[src/rtl/pc_redirect_ctrl_pkg.sv]
// Shared types and defaults for the fetch-PC redirect controller.
// Holds the controller state encoding, width defaults and reset PC.
package pc_redirect_ctrl_pkg;

    typedef enum logic [1:0] {
        RUN   = 2'd0,
        PEND  = 2'd1,
        FAULT = 2'd2
    } state_t;

    localparam int          PC_W_DEF  = 9;
    localparam int          CNT_W_DEF = 16;
    localparam logic [31:0] RESET_PC  = 32'd0;

endpackage

[src/rtl/sat_counter.sv]
// Up-counter that sticks at all-ones instead of wrapping.
// Asynchronous active-high reset clears it to zero.
module sat_counter #(
    parameter int WIDTH = 16
) (
    input  logic             clk,
    input  logic             reset,
    input  logic             inc,
    output logic [WIDTH-1:0] count
);

    always_ff @(posedge clk or posedge reset) begin
        if (reset) begin
            count <= '0;
        end else if (inc && (count != '1)) begin
            count <= count + WIDTH'(1);
        end
    end

endmodule

[src/rtl/pc_redirect_ctrl.sv]
// Fetch PC sequencer: sequential fetch, execute-stage redirects,
// deferred redirects while imem is busy, and a sticky illegal-target trap.
module pc_redirect_ctrl
    import pc_redirect_ctrl_pkg::*;
#(
    parameter int PC_W  = PC_W_DEF,
    parameter int CNT_W = CNT_W_DEF
) (
    input  logic             clk,
    input  logic             reset,
    input  logic             PcSel,
    input  logic [31:0]      BrPC,
    input  logic             Stall,
    input  logic             ImemReady,
    output logic [PC_W-1:0]  Cur_PC,
    output logic             Flush_IF,
    output logic             Flush_ID,
    output logic             Fault,
    output logic [CNT_W-1:0] Redirect_Cnt
);

    state_t          state;
    state_t          state_nxt;
    logic [PC_W-1:0] pend_q;
    logic [PC_W-1:0] pend_nxt;
    logic [PC_W-1:0] pc_nxt;
    logic [PC_W-1:0] br_pc;
    logic            legal;
    logic            cnt_inc;
    logic            flush;

    assign br_pc = BrPC[PC_W-1:0];
    // Target must be word aligned and fit inside the PC space.
    assign legal = (BrPC[1:0] == 2'b00) && ((BrPC >> PC_W) == 32'd0);

    always_ff @(posedge clk or posedge reset) begin
        if (reset) begin
            state  <= RUN;
            Cur_PC <= PC_W'(RESET_PC);
            pend_q <= '0;
        end else begin
            state  <= state_nxt;
            Cur_PC <= pc_nxt;
            pend_q <= pend_nxt;
        end
    end

    always_comb begin
        state_nxt = state;
        unique case (state)
            RUN: begin
                if (PcSel) begin
                    if (!legal) begin
                        state_nxt = FAULT;
                    end else if (!ImemReady) begin
                        state_nxt = PEND;
                    end
                end
            end
            PEND: begin
                if (PcSel && !legal) begin
                    state_nxt = FAULT;
                end else if (ImemReady) begin
                    state_nxt = RUN;
                end
            end
            FAULT: state_nxt = FAULT;
            default: state_nxt = RUN;
        endcase
    end

    always_comb begin
        pc_nxt   = Cur_PC;
        pend_nxt = pend_q;
        flush    = (state != RUN) || PcSel;
        Fault    = (state == FAULT);
        cnt_inc  = PcSel && legal && (state != FAULT);
        unique case (state)
            RUN: begin
                if (PcSel) begin
                    if (legal && ImemReady) begin
                        pc_nxt = br_pc;
                    end else if (legal) begin
                        pend_nxt = br_pc;
                    end
                end else if (!Stall && ImemReady) begin
                    pc_nxt = Cur_PC + PC_W'(4);
                end
            end
            PEND: begin
                // A new request in the same cycle beats the stored one.
                if (PcSel) begin
                    if (legal && ImemReady) begin
                        pc_nxt = br_pc;
                    end else if (legal) begin
                        pend_nxt = br_pc;
                    end
                end else if (ImemReady) begin
                    pc_nxt = pend_q;
                end
            end
            default: begin
            end
        endcase
    end

    assign Flush_IF = flush;
    assign Flush_ID = flush;

    sat_counter #(
        .WIDTH(CNT_W)
    ) u_cnt (
        .clk  (clk),
        .reset(reset),
        .inc  (cnt_inc),
        .count(Redirect_Cnt)
    );

endmodule
[config.mk]
export PLATFORM = ihp-sg13g2
export DESIGN_NAME = pc_redirect_ctrl
export DESIGN_NICKNAME = d
export VERILOG_FILES = /design/src/rtl/pc_redirect_ctrl_pkg.sv /design/src/rtl/sat_counter.sv /design/src/rtl/pc_redirect_ctrl.sv
export SDC_FILE = /design/constraint.sdc
export NUM_CORES = 1
export LEC_CHECK = 0
export BUFFER_PORTS_ARGS = -buffer_cell sg13g2_buf_2
export CORE_MARGIN = 30
export CORE_UTILIZATION = 57
export DETAILED_ROUTE_END_ITERATION = 16
export PLACE_DENSITY_LB_ADDON = 0.3
export SLEW_MARGIN = 10
export SYNTH_ARGS = -nofsm -noshare
export SYNTH_HDL_FRONTEND = slang
export SYNTH_SLANG_ARGS = --single-unit
[constraint.sdc]
create_clock -name clk -period 2 [get_ports clk]
set_clock_uncertainty 0.15 [all_clocks]
set_input_delay 0.1 -clock clk [delete_from_list [all_inputs] [get_ports clk]]
set_output_delay 0.1 -clock clk [all_outputs]
set_load 0.03 [all_outputs]
==> results of run 1 <==
==> power by group <==
part           internal, W  total [W]      switching, W
Combinational    0.0000347  0.0000647         0.0000300
Clock             0.000171   0.000335          0.000165
Sequential        0.000957   0.000957  0.00000000000446
Total              0.00116    0.00136          0.000195
==> through the flow <==
step / utilization (%) / power [W] / hold slack (ps) / worst slack (ps)
finish: 74.9 / 0.00136 / 42.3 / 356
detailed placement: 69.9 / 0.00102 / 127 / 411
global placement: 69.9 / 0.00102 / 126 / 465
floorplan: - / 0.000988 / 8.14 / 667
CTS: 74.9 / 0.00136 / 38.2 / 365
global route: 74.9 / 0.00140 / 47.9 / 236
==> cells in the final DEF, fill, tap and decap left out <==
| cell type | Yosys | layout |
|---|---|---|
| nand3_1 | 28 | 28 |
| inv_1 | 7 | 11 |
| nor3_2 | 1 | 1 |
| nand4_1 | 17 | 17 |
| nor4_1 | 2 | 2 |
| buf_2 | 2 | 65 |
| and4_1 | 2 | 2 |
| and3_1 | 2 | 2 |
| nand2_1 | 10 | 10 |
| a22oi_1 | 4 | 4 |
| o21ai_1 | 12 | 12 |
| or3_2 | 1 | 1 |
| nor2_1 | 10 | 10 |
| xor2_1 | 1 | 1 |
| a21oi_1 | 6 | 6 |
| nor2b_1 | 5 | 5 |
| dlygate4sd3_1 | 0 | 9 |
| buf_4 | 1 | 9 |
| nor2b_2 | 1 | 1 |
| nor4_2 | 7 | 7 |
| and2_1 | 9 | 9 |
| xnor2_1 | 12 | 12 |
| buf_1 | 7 | 13 |
| or2_1 | 1 | 1 |
| mux2_1 | 10 | 10 |
| nor3_1 | 5 | 5 |
| dfrbpq_1 | 36 | 36 |
| nand2b_1 | 8 | 8 |
| a21o_1 | 1 | 1 |
==> critical path, cell delays in order <==
cell and delay, ps:
dlygate4sd3_1 350, buf_2 110, buf_1 160, nand3_1 150
nor4_2 220, buf_1 210, buf_1 120, nand2_1 70
xnor2_1 90
==> synth_stat cells <==
library cell	number	share of area, %
nor3_1	5	1.3
a21oi_1	6	1.5
nor4_2	7	4.2
or3_2	1	0.40
xor2_1	1	0.40
nand2_1	10	2.0
nand2b_1	8	2.0
and4_1	2	0.80
and3_1	2	0.70
a21o_1	1	0.35
dfrbpq_1	36	49
inv_1	7	1.1
mux2_1	10	5.0
buf_8	1	0.65
nand4_1	17	5.1
nor2_1	10	2.0
o21ai_1	12	3.0
nand3_1	28	7.0
buf_2	2	0.50
nor3_2	1	0.45
or2_1	1	0.25
nor4_1	2	0.60
a22oi_1	4	1.2
buf_1	7	1.4
xnor2_1	12	4.8
nor2b_1	5	1.3
nor2b_2	1	0.35
buf_4	1	0.40
and2_1	9	2.3
==> layout make-up <==
type / instances / share of cell area [%]
clock buffers: 9 / 2.91
clock inverters: 4 / 0.485
inverters: 7 / 0.850
multi-input cells: 155 / 37.9
flip-flops and latches: 36 / 39.3
repair buffers: 87 / 18.5
==> logic make-up after synthesis <==
logic type,share of synthesized area (%)
multiplexers,5.03
XOR/XNOR,5.23
flip-flops,48.9
buffers and inverters,4.02
AND/OR/NAND/NOR,30.8
AO/OA/AOI/OAI,6.08
==> layer usage <==
| layer | share of wire (%) | wire length, µm |
|---|---|---|
| Metal5 | 0 | 0 |
| Metal4 | 1.4 | 111 |
| Metal3 | 38 | 3100 |
| Metal2 | 60 | 4900 |
==> worst max-delay path by stage <==
stage | from | endpoint | slack [ps] | cells after the start
floorplan | u_cnt.count[1]$_DFFE_PP0P_ | u_cnt.count[14]$_DFFE_PP0P_ | 670 | 5
global placement | state[1]$_DFFE_PP0P_ | u_cnt.count[1]$_DFFE_PP0P_ | 470 | 8
detailed placement | BrPC[0] | pend_q[5]$_DFFE_PP0P_ | 410 | 8
CTS | PcSel | u_cnt.count[1]$_DFFE_PP0P_ | 370 | 9
global route | PcSel | u_cnt.count[1]$_DFFE_PP0P_ | 240 | 9
finish | PcSel | u_cnt.count[1]$_DFFE_PP0P_ | 360 | 9
==> state kept, by name, summed over array words and instances, names as in the netlist <==
register / flops
u_cnt.count: 16
Cur_PC: 9
state: 2
pend_q: 9
==> results.sh, run 1 <==
export IMPL_dp_hpwl_mm=6.47
export IMPL_synth_cell_types=29
export IMPL_grt_pass1_wl_mm=12.4
export IMPL_pin_count=65
export IMPL_place_gp_congestion=0.508
export IMPL_ctsHtreeMaxLevel=3
export IMPL_clk_pin_slew_ps=40
export IMPL_setup_viol=0
export IMPL_r2r_cells=8
export IMPL_fin_cells=298
export IMPL_slew_headroom_pct=86.5
export IMPL_outcome="finished clean"
export IMPL_tightest_slew_ps=338
export IMPL_dp_cells=276
export IMPL_wl_mm=8.11
export IMPL_tns_ps=0
export IMPL_critPathKind="primary input to flop"
export IMPL_num_vias=1771
export IMPL_tap_cells=0
export IMPL_dpl_instance_area_um2=4190
export IMPL_grt_util_metal4_pct=0
export IMPL_drv_cap=0
export IMPL_start_util_pct=60.3
export IMPL_drive_gt1_share_pct=28.2
export IMPL_period_minus_slack_ps=1640
export IMPL_yosys_warnings=1
export IMPL_nets=333
export IMPL_max_freq_mhz=608
export IMPL_cts_hold_buf=9
export IMPL_overflow=0
export IMPL_die_area_um2=19500
export IMPL_total_leakage_power_nw=119
export IMPL_cp_max_fo=8
export IMPL_cp_start_kind="primary input"
export IMPL_busiest_layer="Metal2"
export IMPL_drv_fanout=0
export IMPL_rrSetupSlack_ps=430
export IMPL_syn_cell_area_um2=3610
export IMPL_synth_seq_cells=36
export IMPL_grt_util_metal2_pct=15.7
export IMPL_clockBufferDepth=2
export IMPL_grt_usage_pct=5.78
export IMPL_cp_data_arrival_time_ps=1600
export IMPL_ir_worst_vdd_v=0.00351
export IMPL_yosysSeqAreaShare_pct=48.9
export IMPL_syn_nets=246
export IMPL_post_cts_repair_setup_buffers=0
export IMPL_powerDensity_nw_per_um2=302
export IMPL_root_buffer="buf_4"
export IMPL_worst_setup_path_end_kind="flop"
export IMPL_hold_class="primary input to async pin"
export IMPL_grt_max_degree=9
export IMPL_multi_input_area_um2=1700
export IMPL_fillers=276
export IMPL_area_delta_synth_final_pct=24.3
export IMPL_period_share_pct=82.2
export IMPL_syn_mean_instance_area_um2=17.3
export IMPL_wl_per_cell_um=27.2
export IMPL_final_area_um2=4490
export IMPL_clock_latency_ps=230
export IMPL_dieHeight_um=140
export IMPL_drc=0
export IMPL_firstDrtPassIters=4
export IMPL_grt_pass1_vias=1851
export IMPL_syn_inst=209
export IMPL_viasPerCell=5.94
export IMPL_antenna_found_initial=0
export IMPL_final_antenna_net_count=0
export IMPL_required_ps=1960
export IMPL_r2r_end="u_cnt.count[1]$_DFFE_PP0P_"
export IMPL_cts_resized=0
export IMPL_metal3_usage_pct=8.27
export IMPL_portBuffers=64
export IMPL_rsz0062_at_grt="false"
export IMPL_hold_viol_final=0
export IMPL_die_x_um=140
export IMPL_rows=20
export IMPL_core_area_um2=5990
export IMPL_clock_sinks=36
export IMPL_drt_initial_drc_count=74
export IMPL_drv_slew=0
export IMPL_cts_inserted_buffers=9
export IMPL_regToRegStartpoint="state[1]$_DFFE_PP0P_"
export IMPL_regArea_um2=1760
export IMPL_num_antenna_cells=0
export IMPL_cts_tree="done"
Note: power is estimated with default switching activity, not from simulation.
==> run 2, diff against run 1 <==
--- a/config.mk
+++ b/config.mk
@@ -7,7 +7,7 @@
 export LEC_CHECK = 0
 export BUFFER_PORTS_ARGS = -buffer_cell sg13g2_buf_2
 export CORE_MARGIN = 30
-export CORE_UTILIZATION = 57
+export CORE_UTILIZATION = 47
 export DETAILED_ROUTE_END_ITERATION = 16
 export PLACE_DENSITY_LB_ADDON = 0.3
 export SLEW_MARGIN = 10
==> constraint.sdc (replaced) <==
create_clock -name clk -period 1.44 [get_ports clk]
set_clock_uncertainty 0.15 [all_clocks]
set_input_delay 0.072 -clock clk [delete_from_list [all_inputs] [get_ports clk]]
set_output_delay 0.072 -clock clk [all_outputs]
set_load 0.03 [all_outputs]
==> results.sh, run 2 (synthesis gave the netlist of run 1 again) <==
export IMPL_max_flop_register="u_cnt.count"
export IMPL_top_regs="u_cnt.count x16, Cur_PC x9, pend_q x9"
export IMPL_area_delta_synth_final_pct=27.2
export IMPL_finalWorstSetupSlack_ps=136
export IMPL_num_antenna_cells=0
export IMPL_ir_worst_vdd_v=0.00336
export IMPL_num_vias=1803
export IMPL_finalPower_w=0.00188
export IMPL_critPathMaxStageDelay_ps=210
export IMPL_clockBufferDepth=2
export IMPL_slew_headroom_pct=89.9
export IMPL_wl_mm=8.23
export IMPL_overflow=0
export IMPL_cts_resized=0
export IMPL_clock_latency_ps=220
export IMPL_powerDensity_nw_per_um2=410
export IMPL_drv_fanout=0
export IMPL_nets=345
export IMPL_root_buffer="buf_4"
export IMPL_pin_count=65
export IMPL_crit_chain="nand2b_1 > nand3_1 > nor4_2 > buf_1 > nand4_1 > xnor2_1"
export IMPL_grt_pass1_vias=1868
export IMPL_drive_gt1_share_pct=28.1
export IMPL_drc=0
export IMPL_final_common_cell="buf_2"
export IMPL_firstDrtPassIters=6
export IMPL_fin_worst_hold_slack_ps=47.0
export IMPL_rows=23
export IMPL_die_x_um=148
export IMPL_period_share_pct=90.6
export IMPL_antenna_found_initial=0
export IMPL_grt_usage_pct=5.24
export IMPL_required_ps=1390
export IMPL_worst_setup_path_end_kind="flop"
export IMPL_clk_pin_slew_ps=40
export IMPL_post_cts_repair_setup_buffers=0
export IMPL_dieHeight_um=148
export IMPL_cp_max_fo=6
export IMPL_post_place_ws_ps=5.91
export IMPL_grt_max_degree=9
export IMPL_wl_per_cell_um=26.6
export IMPL_drv_slew=0
export IMPL_viasPerCell=5.82
export IMPL_largest_reg_flops=16
export IMPL_ctsHtreeMaxLevel=3
export IMPL_hold_class="primary input to flop"
export IMPL_die_area_um2=21800
export IMPL_tightest_slew_ps=253
export IMPL_cts_hold_buf=10
export IMPL_place_gp_congestion=0.539
export IMPL_dp_hpwl_mm=6.61
export IMPL_cts_inserted_buffers=9
export IMPL_outcome="finished clean"
export IMPL_cts_tree="done"
export IMPL_cp_data_arrival_time_ps=1260
export IMPL_drv_cap=0
export IMPL_total_leakage_power_nw=211
export IMPL_cpMaxStageDelayCell="dfrbpq_1"
export IMPL_final_antenna_net_count=0
export IMPL_core_area_um2=7600
export IMPL_setup_viol=0
export IMPL_final_cell_mix="67 x buf_2, 36 x dfrbpq_1, 28 x nand3_1, 21 x buf_1, 17 x nand4_1"
export IMPL_tap_cells=0
export IMPL_rsz0062_at_grt="false"
export IMPL_clock_sinks=36
export IMPL_tns_ps=0
export IMPL_max_freq_mhz=767
export IMPL_portBuffers=64
export IMPL_critPathKind="flop to flop"
export IMPL_drt_initial_drc_count=116
export IMPL_hold_viol_final=0
export IMPL_cp_start_kind="flop"
export IMPL_start_util_pct=47.5
export IMPL_grt_pass1_wl_mm=12.4
export IMPL_period_minus_slack_ps=1300
## run 2: changes by cell type in the layout (fill, tap and decap cells not counted), sizes merged
cell	previous run	this run
buf	87	98
dlygate4sd3	9	10
## run 2: worst max-delay path: cells and delay by family (launching register included)
| kind | cells | cell delay [ps] |
|---|---|---|
| flip-flops | 1 | 210 |
| AND/OR/NAND/NOR | 4 | 550 |
| XOR/XNOR | 1 | 110 |
| buffers and inverters | 1 | 170 |
## run 2: routing by layer
layer	up-vias	wire, µm	track usage [%]
Metal5	-	0	0
Metal4	0	278	0
Metal3	47	3340	7.60
Metal2	772	4610	14.1
Metal1	984	-	-
## run 2: final timing paths
kind / from / to / slack, ps / cells after the start
hold / removal: PcSel / state[1]$_DFFE_PP0P_ / 50 / 4
setup / recovery: state[0]$_DFFE_PP0P_ / u_cnt.count[11]$_DFFE_PP0P_ / 140 / 6
setup reg to reg: state[0]$_DFFE_PP0P_ / u_cnt.count[11]$_DFFE_PP0P_ / 140 / 6
min in group asynchronous: reset / pend_q[3]$_DFFE_PP0P_ / 380 / 3
hold reg to reg: pend_q[1]$_DFFE_PP0P_ / pend_q[1]$_DFFE_PP0P_ / 130 / 1
max in group asynchronous: reset / Cur_PC[1]$_DFFE_PP0P_ / 380 / 5
## run 2: layout make-up
cell class / count / area [µm²]
Clock inverter: 4 / 21.8
Inverter: 7 / 38.1
Clock buffer: 9 / 131
Sequential cell: 36 / 1760
Multi-Input combinational cell: 155 / 1700
Fill cell: 419 / 3000
Timing Repair Buffer: 99 / 938
## run 2: power by group
| group | total (W) | internal, W | switching (W) |
|---|---|---|---|
| registers | 0.00133 | 0.00133 | 0.00000000000583 |
| clock network | 0.000465 | 0.000237 | 0.000228 |
| logic | 0.0000912 | 0.0000496 | 0.0000415 |
| total | 0.00188 | 0.00162 | 0.000269 |
## run 2: stage by stage
| step | cell area [µm²] | instances | utilization, % |
|---|---|---|---|
| 3_3_place_gp | 4280 | 287 | 56.3 |
| 5_1_grt | 4590 | 310 | 60.5 |
| 3_5_place_dp | 4280 | 287 | 56.3 |
| 4_1_cts | 4590 | 310 | 60.5 |
| 2_1_floorplan | 3610 | 209 | - |
| 6_report | 4590 | 310 | 60.5 |
==> run 3, diff against run 2 <==
--- a/config.mk
+++ b/config.mk
@@ -9,8 +9,8 @@
 export CORE_MARGIN = 30
 export CORE_UTILIZATION = 47
 export DETAILED_ROUTE_END_ITERATION = 16
-export PLACE_DENSITY_LB_ADDON = 0.3
-export SLEW_MARGIN = 10
+export PLACE_DENSITY_LB_ADDON = 0.05
+export SLEW_MARGIN = 20
 export SYNTH_ARGS = -nofsm -noshare
 export SYNTH_HDL_FRONTEND = slang
 export SYNTH_SLANG_ARGS = --single-unit
==> results.sh, run 3 (synthesis gave the netlist of run 1 again) <==
export IMPL_worst_setup_path_end_kind="flop"
export IMPL_rows=23
export IMPL_nets=348
export IMPL_fillers=409
export IMPL_dieHeight_um=148
export IMPL_slew_headroom_pct=89.3
export IMPL_critPathKind="primary input to flop"
export IMPL_final_common_cell="buf_2"
export IMPL_root_buffer="buf_4"
export IMPL_drv_slew=0
export IMPL_drv_cap=0
export IMPL_cp_start_kind="primary input"
export IMPL_portBuffers=64
export IMPL_max_freq_mhz=718
export IMPL_grt_max_degree=9
export IMPL_dp_hpwl_mm=6.79
export IMPL_clockBufferDepth=2
export IMPL_final_antenna_net_count=0
export IMPL_period_share_pct=96.7
export IMPL_ir_worst_vdd_v=0.00353
export IMPL_regArea_um2=1770
export IMPL_pin_count=65
export IMPL_tap_cells=0
export IMPL_wl_metal4_um=141
export IMPL_num_vias=1866
export IMPL_cp_max_fo=8
export IMPL_die_x_um=148
export IMPL_cp_data_arrival_time_ps=1350
export IMPL_drt_initial_drc_count=157
export IMPL_fin_worst_hold_slack_ps=15.9
export IMPL_drv_fanout=0
export IMPL_powerDensity_nw_per_um2=411
export IMPL_core_area_um2=7600
export IMPL_hold_viol_final=0
export IMPL_place_gp_congestion=0.525
export IMPL_required_ps=1400
export IMPL_clock_latency_ps=230
export IMPL_final_util_pct=61.1
export IMPL_grt_pass1_wl_mm=12.6
export IMPL_cts_tree="done"
export IMPL_grt_usage_pct=5.37
export IMPL_die_area_um2=21800
export IMPL_top_regs="u_cnt.count x16, Cur_PC x9, pend_q x9"
export IMPL_clock_sinks=36
export IMPL_cts_inserted_buffers=9
export IMPL_outcome="finished clean"
export IMPL_clk_pin_slew_ps=50
export IMPL_tns_ps=0
export IMPL_wl_per_cell_um=27.5
export IMPL_setup_viol=0
export IMPL_total_leakage_power_nw=210
export IMPL_max_flop_register="u_cnt.count"
export IMPL_overflow=0
export IMPL_tightest_slew_ps=267
export IMPL_highest_layer="Metal4"
export IMPL_hold_class="primary input to flop"
export IMPL_grt_pass1_vias=1857
export IMPL_antenna_found_initial=0
export IMPL_drt_metal2_wl_mm=5.26
export IMPL_num_antenna_cells=0
export IMPL_start_util_pct=47.5
export IMPL_area_delta_synth_final_pct=28.6
export IMPL_drc=0
export IMPL_period_minus_slack_ps=1390
export IMPL_largest_reg_flops=16
export IMPL_firstDrtPassIters=4
export IMPL_wl_metal3_mm=3.21
export IMPL_ctsHtreeMaxLevel=3
export IMPL_drive_gt1_share_pct=27.8
export IMPL_viasPerCell=5.96
export IMPL_wl_mm=8.61
export IMPL_final_cell_mix="64 x buf_2, 35 x dfrbpq_1, 28 x nand3_1, 26 x buf_1, 17 x nand4_1"
export IMPL_multi_input_area_um2=1710
==> run 3: worst paths after layout <==
| kind | startpoint | to | slack (ps) | cells after the start |
|---|---|---|---|---|
| hold reg to reg | pend_q[1]$_DFFE_PP0P_ | pend_q[1]$_DFFE_PP0P_ | 130 | 1 |
| hold / removal | BrPC[26] | pend_q[0]$_DFFE_PP0P_ | 20 | 5 |
| setup reg to reg | state[0]$_DFFE_PP0P_ | u_cnt.count[3]$_DFFE_PP0P_ | 80 | 6 |
| min in group asynchronous | reset | u_cnt.count[1]$_DFFE_PP0P_ | 380 | 3 |
| max in group asynchronous | reset | Cur_PC[3]$_DFFE_PP0P_ | 380 | 5 |
| setup / recovery | PcSel | u_cnt.count[3]$_DFFE_PP0P_ | 50 | 7 |
==> run 3: final cells by class <==
type | count | share of cell area (%)
flip-flops and latches | 36 | 38.0
inverters | 7 | 0.821
multi-input cells | 155 | 36.7
repair buffers | 102 | 21.1
clock buffers | 9 | 2.81
clock inverters | 4 | 0.469
==> run 3: critical path: stages <==
cell	delay, ps
dlygate4sd3_1	360
buf_2	110
nand3_1	140
nor4_2	260
buf_8	140
nand4_1	140
xnor2_1	120
==> run 3: where the power goes <==
group	switching, W	internal, W
clock	0.000249	0.000237
sequential	0.00000000000552	0.00133
combinational	0.0000438	0.0000507
==> run 3: metrics by stage <==
stage          power [W]  instances  worst slack, ps  cell area, µm²
4_1_cts          0.00192        310             71.7            4610
2_1_floorplan    0.00137        209              107            3610
3_5_place_dp     0.00142        287             1.84            4300
3_3_place_gp     0.00142        287             18.4            4300
6_report         0.00191        313             47.3            4640
5_1_grt          0.00196        313            -9.96            4640
==> run 3: repair_timing <==
action,CTS,global route
endpoints found under the hold margin,20,0
hold buffers,10,0
setup buffers,0,3
endpoints found under the setup margin,0,2
resized for setup,0,2
==> run 3: routing by layer <==
layer   up-vias  track usage, %
Metal5        -               0
Metal4        0               0
Metal3       30            7.23
Metal2      853            15.2
Metal1      983               -
